===== src/rtl/vga_timing_gen_if.sv =====
// VGA timing bundle: raster position, sync and blanking flags, and pixel colour.
// The generator drives it through the out modport, and downstream stages read it through in.
interface vga_if;
    logic [10:0] hcount;
    logic [10:0] vcount;
    logic        hsync;
    logic        vsync;
    logic        hblnk;
    logic        vblnk;
    logic [11:0] rgb;

    modport out (output hcount, vcount, hsync, vsync, hblnk, vblnk, rgb);
    modport in  (input  hcount, vcount, hsync, vsync, hblnk, vblnk, rgb);
endinterface


===== src/rtl/vga_timing_gen.sv =====
// Raster timing generator. Counts, flags, frame pulse and frame counter are all registered.
// Flags come from the next-count values, so each flag lines up with the count shown in the same cycle.
module vga_timing_gen #(
    parameter int H_ACTIVE     = 800,
    parameter int H_SYNC_START = 840,
    parameter int H_SYNC_END   = 968,
    parameter int H_TOTAL      = 1056,
    parameter int V_ACTIVE     = 600,
    parameter int V_SYNC_START = 601,
    parameter int V_SYNC_END   = 605,
    parameter int V_TOTAL      = 628
) (
    input  logic        clk,
    input  logic        rst,
    input  logic        en,
    vga_if.out          vga_out,
    output logic        frame_start,
    output logic [15:0] frame_cnt
);

    if (!(H_ACTIVE < H_SYNC_START && H_SYNC_START < H_SYNC_END &&
          H_SYNC_END <= H_TOTAL && H_TOTAL <= 2048)) begin : g_bad_h_timing
        $error("vga_timing_gen: horizontal timing parameters out of order");
    end
    if (!(V_ACTIVE < V_SYNC_START && V_SYNC_START < V_SYNC_END &&
          V_SYNC_END <= V_TOTAL && V_TOTAL <= 2048)) begin : g_bad_v_timing
        $error("vga_timing_gen: vertical timing parameters out of order");
    end

    localparam logic [10:0] H_LAST = 11'(H_TOTAL - 1);
    localparam logic [10:0] V_LAST = 11'(V_TOTAL - 1);
    localparam logic [10:0] H_ACT  = 11'(H_ACTIVE);
    localparam logic [10:0] V_ACT  = 11'(V_ACTIVE);
    localparam logic [10:0] H_SS   = 11'(H_SYNC_START);
    localparam logic [10:0] V_SS   = 11'(V_SYNC_START);
    // A sync end may sit at 2048, one past the 11-bit range, so it gets a spare bit.
    localparam logic [11:0] H_SE   = 12'(H_SYNC_END);
    localparam logic [11:0] V_SE   = 12'(V_SYNC_END);

    logic [10:0] hcount_q, vcount_q;
    logic        hsync_q, vsync_q, hblnk_q, vblnk_q;
    logic        frame_start_q;
    logic [15:0] frame_cnt_q;

    logic [10:0] h_next, v_next;
    logic        frame_wrap;

    // NOTE: every always_comb output gets a default first, so no path can infer a latch.
    always_comb begin
        h_next     = hcount_q;
        v_next     = vcount_q;
        frame_wrap = 1'b0;
        if (en) begin
            if (hcount_q == H_LAST) begin
                h_next = 11'd0;
                if (vcount_q == V_LAST) begin
                    v_next     = 11'd0;
                    frame_wrap = 1'b1;
                end else begin
                    v_next = vcount_q + 11'd1;
                end
            end else begin
                h_next = hcount_q + 11'd1;
            end
        end
    end

    // NOTE: state registers use non-blocking assignments, so every flop samples pre-edge values.
    always_ff @(posedge clk) begin
        if (rst) begin
            hcount_q      <= 11'd0;
            vcount_q      <= 11'd0;
            hsync_q       <= 1'b0;
            vsync_q       <= 1'b0;
            hblnk_q       <= 1'b0;
            vblnk_q       <= 1'b0;
            frame_start_q <= 1'b0;
            frame_cnt_q   <= 16'd0;
        end else begin
            hcount_q      <= h_next;
            vcount_q      <= v_next;
            hsync_q       <= (h_next >= H_SS) && ({1'b0, h_next} < H_SE);
            vsync_q       <= (v_next >= V_SS) && ({1'b0, v_next} < V_SE);
            hblnk_q       <= (h_next >= H_ACT);
            vblnk_q       <= (v_next >= V_ACT);
            frame_start_q <= frame_wrap;
            if (frame_wrap) begin
                frame_cnt_q <= frame_cnt_q + 16'd1;
            end
        end
    end

    assign vga_out.hcount = hcount_q;
    assign vga_out.vcount = vcount_q;
    assign vga_out.hsync  = hsync_q;
    assign vga_out.vsync  = vsync_q;
    assign vga_out.hblnk  = hblnk_q;
    assign vga_out.vblnk  = vblnk_q;
    assign vga_out.rgb    = 12'h000;
    assign frame_start    = frame_start_q;
    assign frame_cnt      = frame_cnt_q;

endmodule


===== src/flat_wrapper.sv =====
// flat-port wrapper written by rule: the top's interface ports become plain ports
module vga_timing_gen_flat 
#(
    parameter int H_ACTIVE     = 800,
    parameter int H_SYNC_START = 840,
    parameter int H_SYNC_END   = 968,
    parameter int H_TOTAL      = 1056,
    parameter int V_ACTIVE     = 600,
    parameter int V_SYNC_START = 601,
    parameter int V_SYNC_END   = 605,
    parameter int V_TOTAL      = 628
)
  (clk, rst, en, frame_start, frame_cnt, vga_out_hcount, vga_out_vcount, vga_out_hsync, vga_out_vsync, vga_out_hblnk, vga_out_vblnk, vga_out_rgb);
  vga_if vga_out_i ();
  input  logic clk;
  input  logic rst;
  input  logic en;
  output logic frame_start;
  output logic [15:0] frame_cnt;
  output wire logic [$bits(vga_out_i.hcount)-1:0] vga_out_hcount;
  output wire logic [$bits(vga_out_i.vcount)-1:0] vga_out_vcount;
  output wire logic [$bits(vga_out_i.hsync)-1:0] vga_out_hsync;
  output wire logic [$bits(vga_out_i.vsync)-1:0] vga_out_vsync;
  output wire logic [$bits(vga_out_i.hblnk)-1:0] vga_out_hblnk;
  output wire logic [$bits(vga_out_i.vblnk)-1:0] vga_out_vblnk;
  output wire logic [$bits(vga_out_i.rgb)-1:0] vga_out_rgb;
  assign vga_out_hcount = vga_out_i.hcount;
  assign vga_out_vcount = vga_out_i.vcount;
  assign vga_out_hsync = vga_out_i.hsync;
  assign vga_out_vsync = vga_out_i.vsync;
  assign vga_out_hblnk = vga_out_i.hblnk;
  assign vga_out_vblnk = vga_out_i.vblnk;
  assign vga_out_rgb = vga_out_i.rgb;
  vga_timing_gen #(.H_ACTIVE(H_ACTIVE), .H_SYNC_START(H_SYNC_START), .H_SYNC_END(H_SYNC_END), .H_TOTAL(H_TOTAL), .V_ACTIVE(V_ACTIVE), .V_SYNC_START(V_SYNC_START), .V_SYNC_END(V_SYNC_END), .V_TOTAL(V_TOTAL)) u_core (.clk(clk), .rst(rst), .en(en), .vga_out(vga_out_i), .frame_start(frame_start), .frame_cnt(frame_cnt));
endmodule

===== config.mk =====
export PLATFORM = ihp-sg13g2
export DESIGN_NAME = vga_timing_gen_flat
export DESIGN_NICKNAME = d
export VERILOG_FILES = /design/src/rtl/vga_timing_gen_if.sv /design/src/rtl/vga_timing_gen.sv /design/src/flat_wrapper.sv
export SDC_FILE = /design/constraint.sdc
export NUM_CORES = 1
export LEC_CHECK = 0
export ABC_CLOCK_PERIOD_IN_PS = 4850
export BUFFER_PORTS_ARGS = -buffer_cell sg13g2_buf_2
export CAP_MARGIN = 30
export CORE_ASPECT_RATIO = 1.75
export CORE_UTILIZATION = 58
export DETAILED_ROUTE_END_ITERATION = 12
export PLACE_DENSITY_LB_ADDON = 0.2
export SLEW_MARGIN = 10
export SYNTH_ARGS = -nofsm -noshare
export SYNTH_HDL_FRONTEND = slang
export SYNTH_SLANG_ARGS = --single-unit

===== constraint.sdc =====
create_clock -name clk -period 4.85 [get_ports clk]
set_clock_uncertainty 0.05 [all_clocks]
set_input_delay 0.97 -clock clk [delete_from_list [all_inputs] [get_ports clk]]
set_output_delay 0.97 -clock clk [all_outputs]
set_load 0.03 [all_outputs]

==> results of run 1 <==
==> kinds of logic (layout without fill, tap and decap cells) <==
group / after synthesis / count (layout)
xor gates and xnor gates: 40 / 40
other: 2 / 55
and+or+nand+nor: 123 / 123
DFF: 43 / 43
AOI/OAI and AO/OA: 10 / 10
buffers and inverters: 23 / 73
==> flip-flops by register name, indices dropped and copies added (netlist names) <==
signal                 count
u_core.vga_out.vcount     11
u_core.frame_cnt          16
u_core.vga_out.vblnk       1
u_core.frame_start         1
u_core.vga_out.hblnk       1
u_core.vga_out.hcount     11
u_core.vga_out.hsync       1
u_core.vga_out.vsync       1
==> final cells by class <==
type / count / share of cell area
clock buffers: 9 / 0.0264
clock inverters: 5 / 0.00549
inverters: 5 / 0.00549
multi-input cells: 173 / 0.361
flip-flops and latches: 43 / 0.425
tie cells: 55 / 0.0806
repair buffers: 54 / 0.0956
==> path summary, 6_finish.rpt <==
kind | start | end | cells past startpoint
max | en | u_core.frame_cnt[8]$_SDFFE_PP0P_ | 8
min | u_core.frame_cnt[14]$_SDFFE_PP0P_ | u_core.frame_cnt[14]$_SDFFE_PP0P_ | 2
max reg2reg | u_core.vga_out.hcount[0]$_SDFF_PP0_ | u_core.frame_cnt[8]$_SDFFE_PP0P_ | 7
min reg2reg | u_core.frame_cnt[14]$_SDFFE_PP0P_ | u_core.frame_cnt[14]$_SDFFE_PP0P_ | 2
==> layer usage <==
| metal | GRT usage | up-vias | wire (um) |
|---|---|---|---|
| Metal5 | 0 | - | 0 |
| Metal3 | 0.0943 | 49 | 2520 |
| Metal1 | - | 974 | - |
| Metal4 | 0 | 0 | 184 |
| Metal2 | 0.215 | 773 | 4390 |
==> per-stage QoR <==
| stage | cells | hold slack [ps] | setup WS (ps) |
|---|---|---|---|
| 3_5_place_dp | 330 | 289 | 2240 |
| 6_report | 344 | 303 | 2470 |
| 3_3_place_gp | 330 | 270 | 2310 |
| 5_1_grt | 344 | 327 | 2340 |
| 2_1_floorplan | 294 | 347 | 2470 |
| 4_1_cts | 344 | 302 | 2480 |
==> critical path: cells and delay by family <==
family,cells,cell delay [ps]
xor+xnor,1,120
buf+inv,2,270
simple gates,5,1060
==> report_power, final <==
group	internal [mW]	switching [mW]	total [mW]
Sequential	0.480	0.00131	0.481
Combinational	0.00321	0.0161	0.0193
Clock	0.0713	0.0796	0.151
Total	0.555	0.0969	0.652
==> cell usage in the layout, fill, tap and decap left out, types with 10 or more instances in the layout <==
| cell type | instances |
|---|---|
| dfrbpq_1 | 43 |
| xor2_1 | 28 |
| buf_2 | 45 |
| nand3_1 | 16 |
| nand2_1 | 17 |
| nand4_1 | 10 |
| tiehi | 43 |
| nor2_1 | 43 |
| xnor2_1 | 12 |
| tielo | 12 |
| inv_1 | 10 |
==> results.toml, run 1 <==
[setup_path]
cpPeakStageDelay_ps = 350
path_common_cell = "nand4_1"
cp_slowest_cell = "nand4_1"
startpoint_type = "input pin"
reg2reg_slack_ps = 3030
cp.arrival_ps = 2440
crit_type = "in -> reg"
crit_fanout = 8
crit_path_end_kind = "register"
worstPathCellList = "buf_2 > and4_1 > nand4_1 > nor4_2 > buf_1 > nand4_1 > xor2_1 > nor2_1"
critPathRequiredTime_ps = 4910

[timing]
worst_slew_pin_slew_ps = 366
tns_ps = 0
drv_fanout = 0
max-slew-margin-rel = 0.854
setup_viol = 0
min_period_ps = 2380
slew_violations = 0
period_share = 0.491
rsz0062_at_grt = "false"
finalHoldViolCount = 0
fmax_ghz = 0.420

[place]
gp_congestion = 0.494
io_buffers = 45
place_hpwl_um = 5780
dpl-instance-area_um2 = 4800

[yosys]
synth_compound_area_frac = 0.0249
synth_top_area_frac = 0.516
ys_ff_latch = 43
synthFlopType = "dfrbpq_1"
ys_seq_area_frac = 0.516
netlist_area_um2 = 4080
ys_warn_count = 1
synthXorXnorAreaFrac = 0.142
yosys.area_share.simple = 0.271
synth_comb_area_leader = "simple AND/OR/NAND/NOR gates"
syn_inst = 241
synthMuxAreaShare = 0
synth_area_leader_cell = "dfrbpq_1"
synth_area_leaders = "dfrbpq_1 (52%), xor2_1 (10%), nor2_1 (7.6%)"
post_synth.cell_area_avg_um2 = 16.9
synth_cell_types = 29
synth_common_cells = "dfrbpq_1 (43), nor2_1 (43), xor2_1 (28), buf_1 (17), nand2_1 (17)"

[run]
cap_violations = 0

[grt]
grt_pass1_vias = 1806
grt_max_degree = 9
grt_pass1_wl_um = 11500
antenna_found_initial = 0
grt-ovfl-total = 0
grt_usage = 0.0740

[routing]
wl_per_cell_um = 20.6
drtIter0Drc = 155
ant_nets = 0
routed_wirelength_um = 7100
drc = 0
vias = 1796
viasPerCell = 5.22
firstDrtPassIters = 4

[clocking]
clk_path_buf_depth = 2
cts_hold_buf = 0
numCtsBuffers = 9
cts.htree.levels = 3
cts.sinks = 43
root_buffer = "buf_4"
postCtsSetupBuffers = 0
clkTransAtPathRegs_ps = 40
cts_tree = "built"
cts_resized = 0
clk_latency_ps = 230

[cells_and_area]
antenna_cells = 0
nFillCells = 313
register_area_um2 = 2110
multi_input_area_um2 = 1790
final_core_util = 0.744
final_area_um2 = 4950
nNetsFinal = 344
drive_above_1_share = 0.169
area_growth_pct = 21.3

[die]
start_util = 0.614
core_region_area_um2 = 6660
rows = 28
die_h_um = 146
fp.dieW_um = 98.4
taps = 0
die-area_um2 = 14400
ios = 58

[power]
vdd_ir_drop_max_v = 0.00109
powerDensity_nw_per_um2 = 132
p_leak_nw = 127
totalPowerFinal_uw = 652

[status]
outcome = "complete, no violations"

[worst_hold_path]
holdCritPathClass = "reg -> reg"
(Power assumes the default switching activity.)
==> inputs of run 2 (changes only) <==
--- a/config.mk
+++ b/config.mk
@@ -5,11 +5,11 @@
 export SDC_FILE = /design/constraint.sdc
 export NUM_CORES = 1
 export LEC_CHECK = 0
-export ABC_CLOCK_PERIOD_IN_PS = 4850
+export ABC_CLOCK_PERIOD_IN_PS = 2200
 export BUFFER_PORTS_ARGS = -buffer_cell sg13g2_buf_2
 export CAP_MARGIN = 30
 export CORE_ASPECT_RATIO = 1.75
-export CORE_UTILIZATION = 58
+export CORE_UTILIZATION = 54
 export DETAILED_ROUTE_END_ITERATION = 12
 export PLACE_DENSITY_LB_ADDON = 0.2
 export SLEW_MARGIN = 10
==> constraint.sdc (replaced) <==
create_clock -name clk -period 2.2 [get_ports clk]
set_clock_uncertainty 0.05 [all_clocks]
set_input_delay 0.44 -clock clk [delete_from_list [all_inputs] [get_ports clk]]
set_output_delay 0.44 -clock clk [all_outputs]
set_load 0.03 [all_outputs]
==> run 2 against run 1 <==
Net effect:
- combinational power rose by 120%
- cell count increased by 0.29%
- design area rose by 0.15%
- setup slack got worse by 2000 ps
- largest cell class unchanged
==> results.toml, run 2 (same netlist as run 1, synthesis figures left out) <==
[status]
outcome = "complete, no violations"

[grt]
use_metal4 = 0
grtUsagemetal3 = 0.0940
antenna_found_initial = 0
grt-ovfl-total = 0
grt_pass1_wl_um = 11800
grt_max_degree = 9
use_metal2 = 0.210
top_usage_layer = "Metal2"
grt_pass1_vias = 1775
grt_usage = 0.0728

[setup_path]
crit_start = "en"
critPathRequiredTime_ps = 2240
crit_fanout = 7
path_common_cell = "nand4_1"
r2r-start = "u_core.vga_out.hcount[0]$_SDFF_PP0_"
rr_endpoint = "u_core.frame_cnt[15]$_SDFFE_PP0P_"
cp_slowest_cell = "nor4_2"
reg2regPathDepth = 6
worstPathCellList = "buf_2 > and4_1 > nand4_1 > nor4_2 > nand4_1 > xor2_1 > nor2_1"
startpoint_type = "input pin"
crit_type = "in -> reg"
cpPeakStageDelay_ps = 350
reg2reg_slack_ps = 470
crit_path_end_kind = "register"
cp.arrival_ps = 1820
endpoint = "u_core.frame_cnt[15]$_SDFFE_PP0P_"

[routing]
wl_per_cell_um = 21.3
ant_nets = 0
routed_wirelength_um = 7360
firstDrtPassIters = 4
viasPerCell = 5.12
drc = 0
vias = 1767
drtIter0Drc = 109

[power]
p_leak_nw = 172
vdd_ir_drop_max_v = 0.00344
totalPowerFinal_mw = 1.43
powerDensity_nw_per_um2 = 289

[die]
ios = 58
start_util = 0.552
core_region_area_um2 = 7400
taps = 0
fp.dieW_um = 101
die-area_um2 = 15100
rows = 30
die_h_um = 150

[cells_and_area]
nNetsFinal = 345
drive_above_1_share = 0.168
largest_reg_flops = 16
final_core_util = 0.670
final_area_um2 = 4960
final_cell_mix = "buf_2 (45), nor2_1 (43), dfrbpq_1 (43), tiehi (43), xor2_1 (28)"
antenna_cells = 0
layout_commonest_cell = "buf_2"
area_growth_pct = 21.5

[worst_hold_path]
whs_path_depth = 2
min_from = "u_core.vga_out.hcount[2]$_SDFF_PP0_"
holdCritPathClass = "reg -> reg"

[timing]
drv_fanout = 0
worst_slew_pin_slew_ps = 346
rsz0062_at_grt = "false"
slew_violations = 0
setup_viol = 0
max-slew-margin-rel = 0.862
tns_ps = 0
fmax_ghz = 0.562
period_share = 0.808
setup_slack_ps = 422
finalHoldViolCount = 0
min_period_ps = 1780

[clocking]
clk_latency_ps = 220
clkTransAtPathRegs_ps = 40
cts_resized = 0
clk_path_buf_depth = 2
cts.sinks = 43
postCtsSetupBuffers = 0
cts_tree = "built"
cts_hold_buf = 0
cts.htree.levels = 3
numCtsBuffers = 9
root_buffer = "buf_4"

[place]
place_hpwl_um = 5960
gp_congestion = 0.492
dpl_worst_slack_ps = 215
io_buffers = 45
dpl-instance-area_um2 = 4800

[run]
cap_violations = 0
-- run 2: worst max-delay path: cells and delay by family --
kind / cells / cell delay [ps]
and+or+nand+nor: 5 / 1170
buffers and inverters: 1 / 70
xor gates and xnor gates: 1 / 140
-- run 2: through the flow --
| stage | std cells | hold slack, ps |
|---|---|---|
| 2_1_floorplan | 294 | 347 |
| 3_3_place_gp | 331 | 270 |
| 3_5_place_dp | 331 | 288 |
| 4_1_cts | 345 | 306 |
| 5_1_grt | 345 | 330 |
| 6_report | 345 | 304 |
-- run 2: how the worst min path moves through the flow --
stage | end | slack [ps]
floorplan | u_core.vga_out.hsync$_SDFF_PP0_ | 350
global placement | u_core.frame_cnt[15]$_SDFFE_PP0P_ | 270
detailed placement | u_core.frame_cnt[8]$_SDFFE_PP0P_ | 290
CTS | u_core.vga_out.hsync$_SDFF_PP0_ | 310
global route | u_core.frame_cnt[12]$_SDFFE_PP0P_ | 330
finish | u_core.vga_out.hcount[2]$_SDFF_PP0_ | 300
-- run 2: area by class of cell --
class | instances | area (um2)
clock inverters | 5 | 27.2
multi-input cells | 173 | 1790
flip-flops and latches | 43 | 2110
tie cells | 55 | 399
fillers | 380 | 2440
repair buffers | 55 | 481
inverters | 5 | 27.2
clock buffers | 9 | 131
-- run 2: report_power, final --
part	total, mW	internal (mW)	switching (mW)
combinational	0.0426	0.00706	0.0355
sequential	1.06	1.06	0.00275
clock	0.331	0.157	0.173
-- run 2: layer usage --
metal   wire [um]  up-vias
Metal4        198        0
Metal3       2670       31
Metal2       4490      759
Metal5          0        -
Metal1          -      977
==> inputs of run 3 (changes only) <==
--- a/config.mk
+++ b/config.mk
@@ -5,11 +5,11 @@
 export SDC_FILE = /design/constraint.sdc
 export NUM_CORES = 1
 export LEC_CHECK = 0
-export ABC_CLOCK_PERIOD_IN_PS = 2200
+export ABC_CLOCK_PERIOD_IN_PS = 1570
 export BUFFER_PORTS_ARGS = -buffer_cell sg13g2_buf_2
 export CAP_MARGIN = 30
 export CORE_ASPECT_RATIO = 1.75
-export CORE_UTILIZATION = 54
+export CORE_UTILIZATION = 49
 export DETAILED_ROUTE_END_ITERATION = 12
 export PLACE_DENSITY_LB_ADDON = 0.2
 export SLEW_MARGIN = 10
==> constraint.sdc (replaced) <==
create_clock -name clk -period 1.57 [get_ports clk]
set_clock_uncertainty 0.05 [all_clocks]
set_input_delay 0.314 -clock clk [delete_from_list [all_inputs] [get_ports clk]]
set_output_delay 0.314 -clock clk [all_outputs]
set_load 0.03 [all_outputs]
==> run 3 against run 2 <==
Net effect:
- via count rose by 2.5%
- sequential cell count did not move
- design area increased by 4.7%
- first-iteration DRC count grew 4.6%
- clock-buffer cell count grew 2
- register-to-register slack got worse by 340 ps
- sequential share of layout area down 1.9 points
- global-route usage decreased by 0.29 points
- non-clock buffer count up 26
- cell count grew 8.1%
- clock power up 47%
- largest power group unchanged
- highest routed layer unchanged
==> results.toml, run 3 (same netlist as run 1, synthesis figures left out) <==
[timing]
worst_slew_pin_slew_ps = 318
rsz0062_at_grt = "false"
drv_fanout = 0
max-slew-margin-rel = 0.873
finalHoldViolCount = 0
fmax_ghz = 0.693
setup_viol = 0
period_share = 0.918
min_period_ps = 1440
slew_violations = 0

[grt]
antenna_found_initial = 0
grt_max_degree = 9
grt-ovfl-total = 0
grt_usage = 0.0699
grt_pass1_vias = 1929
grt_pass1_wl_um = 12300

[cells_and_area]
drive_above_1_share = 0.172
final_core_util = 0.646
antenna_cells = 0
layout_commonest_cell = "buf_2"
nFillCells = 433
final_cell_mix = "buf_2 (48), nor2_1 (43), tiehi (43)"
register_area_um2 = 2110
multi_input_area_um2 = 1790
area_growth_pct = 27.2
largest_reg_flops = 16
final_cells = 373
nNetsFinal = 371

[die]
ios = 58
fp.dieW_um = 104
die-area_um2 = 16200
rows = 31
start_util = 0.508
taps = 0
die_h_um = 156
core_region_area_um2 = 8040

[place]
io_buffers = 45
gp_congestion = 0.503
place_hpwl_um = 6090
dp.cells = 355

[setup_path]
crit_fanout = 5
cpPeakStageDelay_ps = 220
crit_type = "reg -> reg"
cp.arrival_ps = 1500
crit_path_end_kind = "register"
critPathRequiredTime_ps = 1630
startpoint_type = "register"
cp_slowest_cell = "dfrbpq_1"
worstPathCellList = "nor3_1 > buf_1 > nand4_1 > nor2_1 > buf_1 > nand4_1 > xor2_1 > nor2_1"

[routing]
drtIter0Drc = 114
ant_nets = 0
wl_per_cell_um = 20.1
vias = 1812
firstDrtPassIters = 4
routed_wirelength_um = 7510
drc = 0
viasPerCell = 4.86

[clocking]
clkTransAtPathRegs_ps = 50
numCtsBuffers = 9
cts_tree = "built"
root_buffer = "buf_4"
cts.htree.levels = 3
cts.sinks = 43
clk_latency_ps = 230
clk_path_buf_depth = 2

[worst_hold_path]
holdCritPathClass = "in -> reg"

[run]
cap_violations = 0

[status]
outcome = "complete, no violations"

[power]
p_leak_nw = 197
vdd_ir_drop_max_v = 0.00614
powerDensity_nw_per_um2 = 392
==> run 3: worst max-delay path: cells and delay by family (launching register included) <==
kind,cells,cell delay [ps]
AND/OR/NAND/NOR,5,670
buffers and inverters,2,260
flip-flops,1,220
XOR/XNOR,1,130
==> run 3: layout make-up <==
| cell class | count | share of cell area |
|---|---|---|
| multi-input combinational | 173 | 0.344 |
| inverter | 5 | 0.00524 |
| clock buffer | 11 | 0.0279 |
| tie | 55 | 0.0768 |
| clock inverter | 5 | 0.00524 |
| sequential | 43 | 0.406 |
| timing repair buffer | 81 | 0.134 |
==> run 3: stage by stage <==
stage	power, mW	setup TNS [ps]	cell area, um2	setup slack, ps	hold WS, ps
floorplan	1.56	-527	4470	-109	316
global placement	1.57	0	5000	32.7	274
detailed placement	1.57	0	5000	7.44	275
CTS	2.05	0	5170	64.7	208
global route	2.11	0	5190	3.74	204
finish	2.04	0	5190	128	217
==> run 3: path summary, 6_finish.rpt <==
kind	depth (start not counted)	startpoint	slack, ps	endpoint
setup / recovery	8	u_core.vga_out.hcount[7]$_SDFF_PP0_	130	u_core.vga_out.vcount[8]$_SDFF_PP0_
hold / removal	2	rst	220	u_core.vga_out.hsync$_SDFF_PP0_
setup reg to reg	8	u_core.vga_out.hcount[7]$_SDFF_PP0_	130	u_core.vga_out.vcount[8]$_SDFF_PP0_
hold reg to reg	2	u_core.frame_cnt[15]$_SDFFE_PP0P_	290	u_core.frame_cnt[15]$_SDFFE_PP0P_
==> run 3: routing by layer <==
metal   vias to the layer above  track usage  wire length (um)
Metal1                     1039            -                 -
Metal2                      738        0.208              4740
Metal3                       35       0.0875              2620
Metal4                        0            0               145
Metal5                        -            0                 0
==> run 3: power breakdown <==
part           switching, mW  internal, mW
registers            0.00404          1.48
clock network          0.250         0.234
logic                 0.0507        0.0133
==> run 3: what timing repair did <==
item,in CTS,in global routing
setup buffers,0,2
setup endpoints to repair,0,10
endpoints found under the hold margin,0,0
gates resized for setup,0,1
hold buffers,0,0
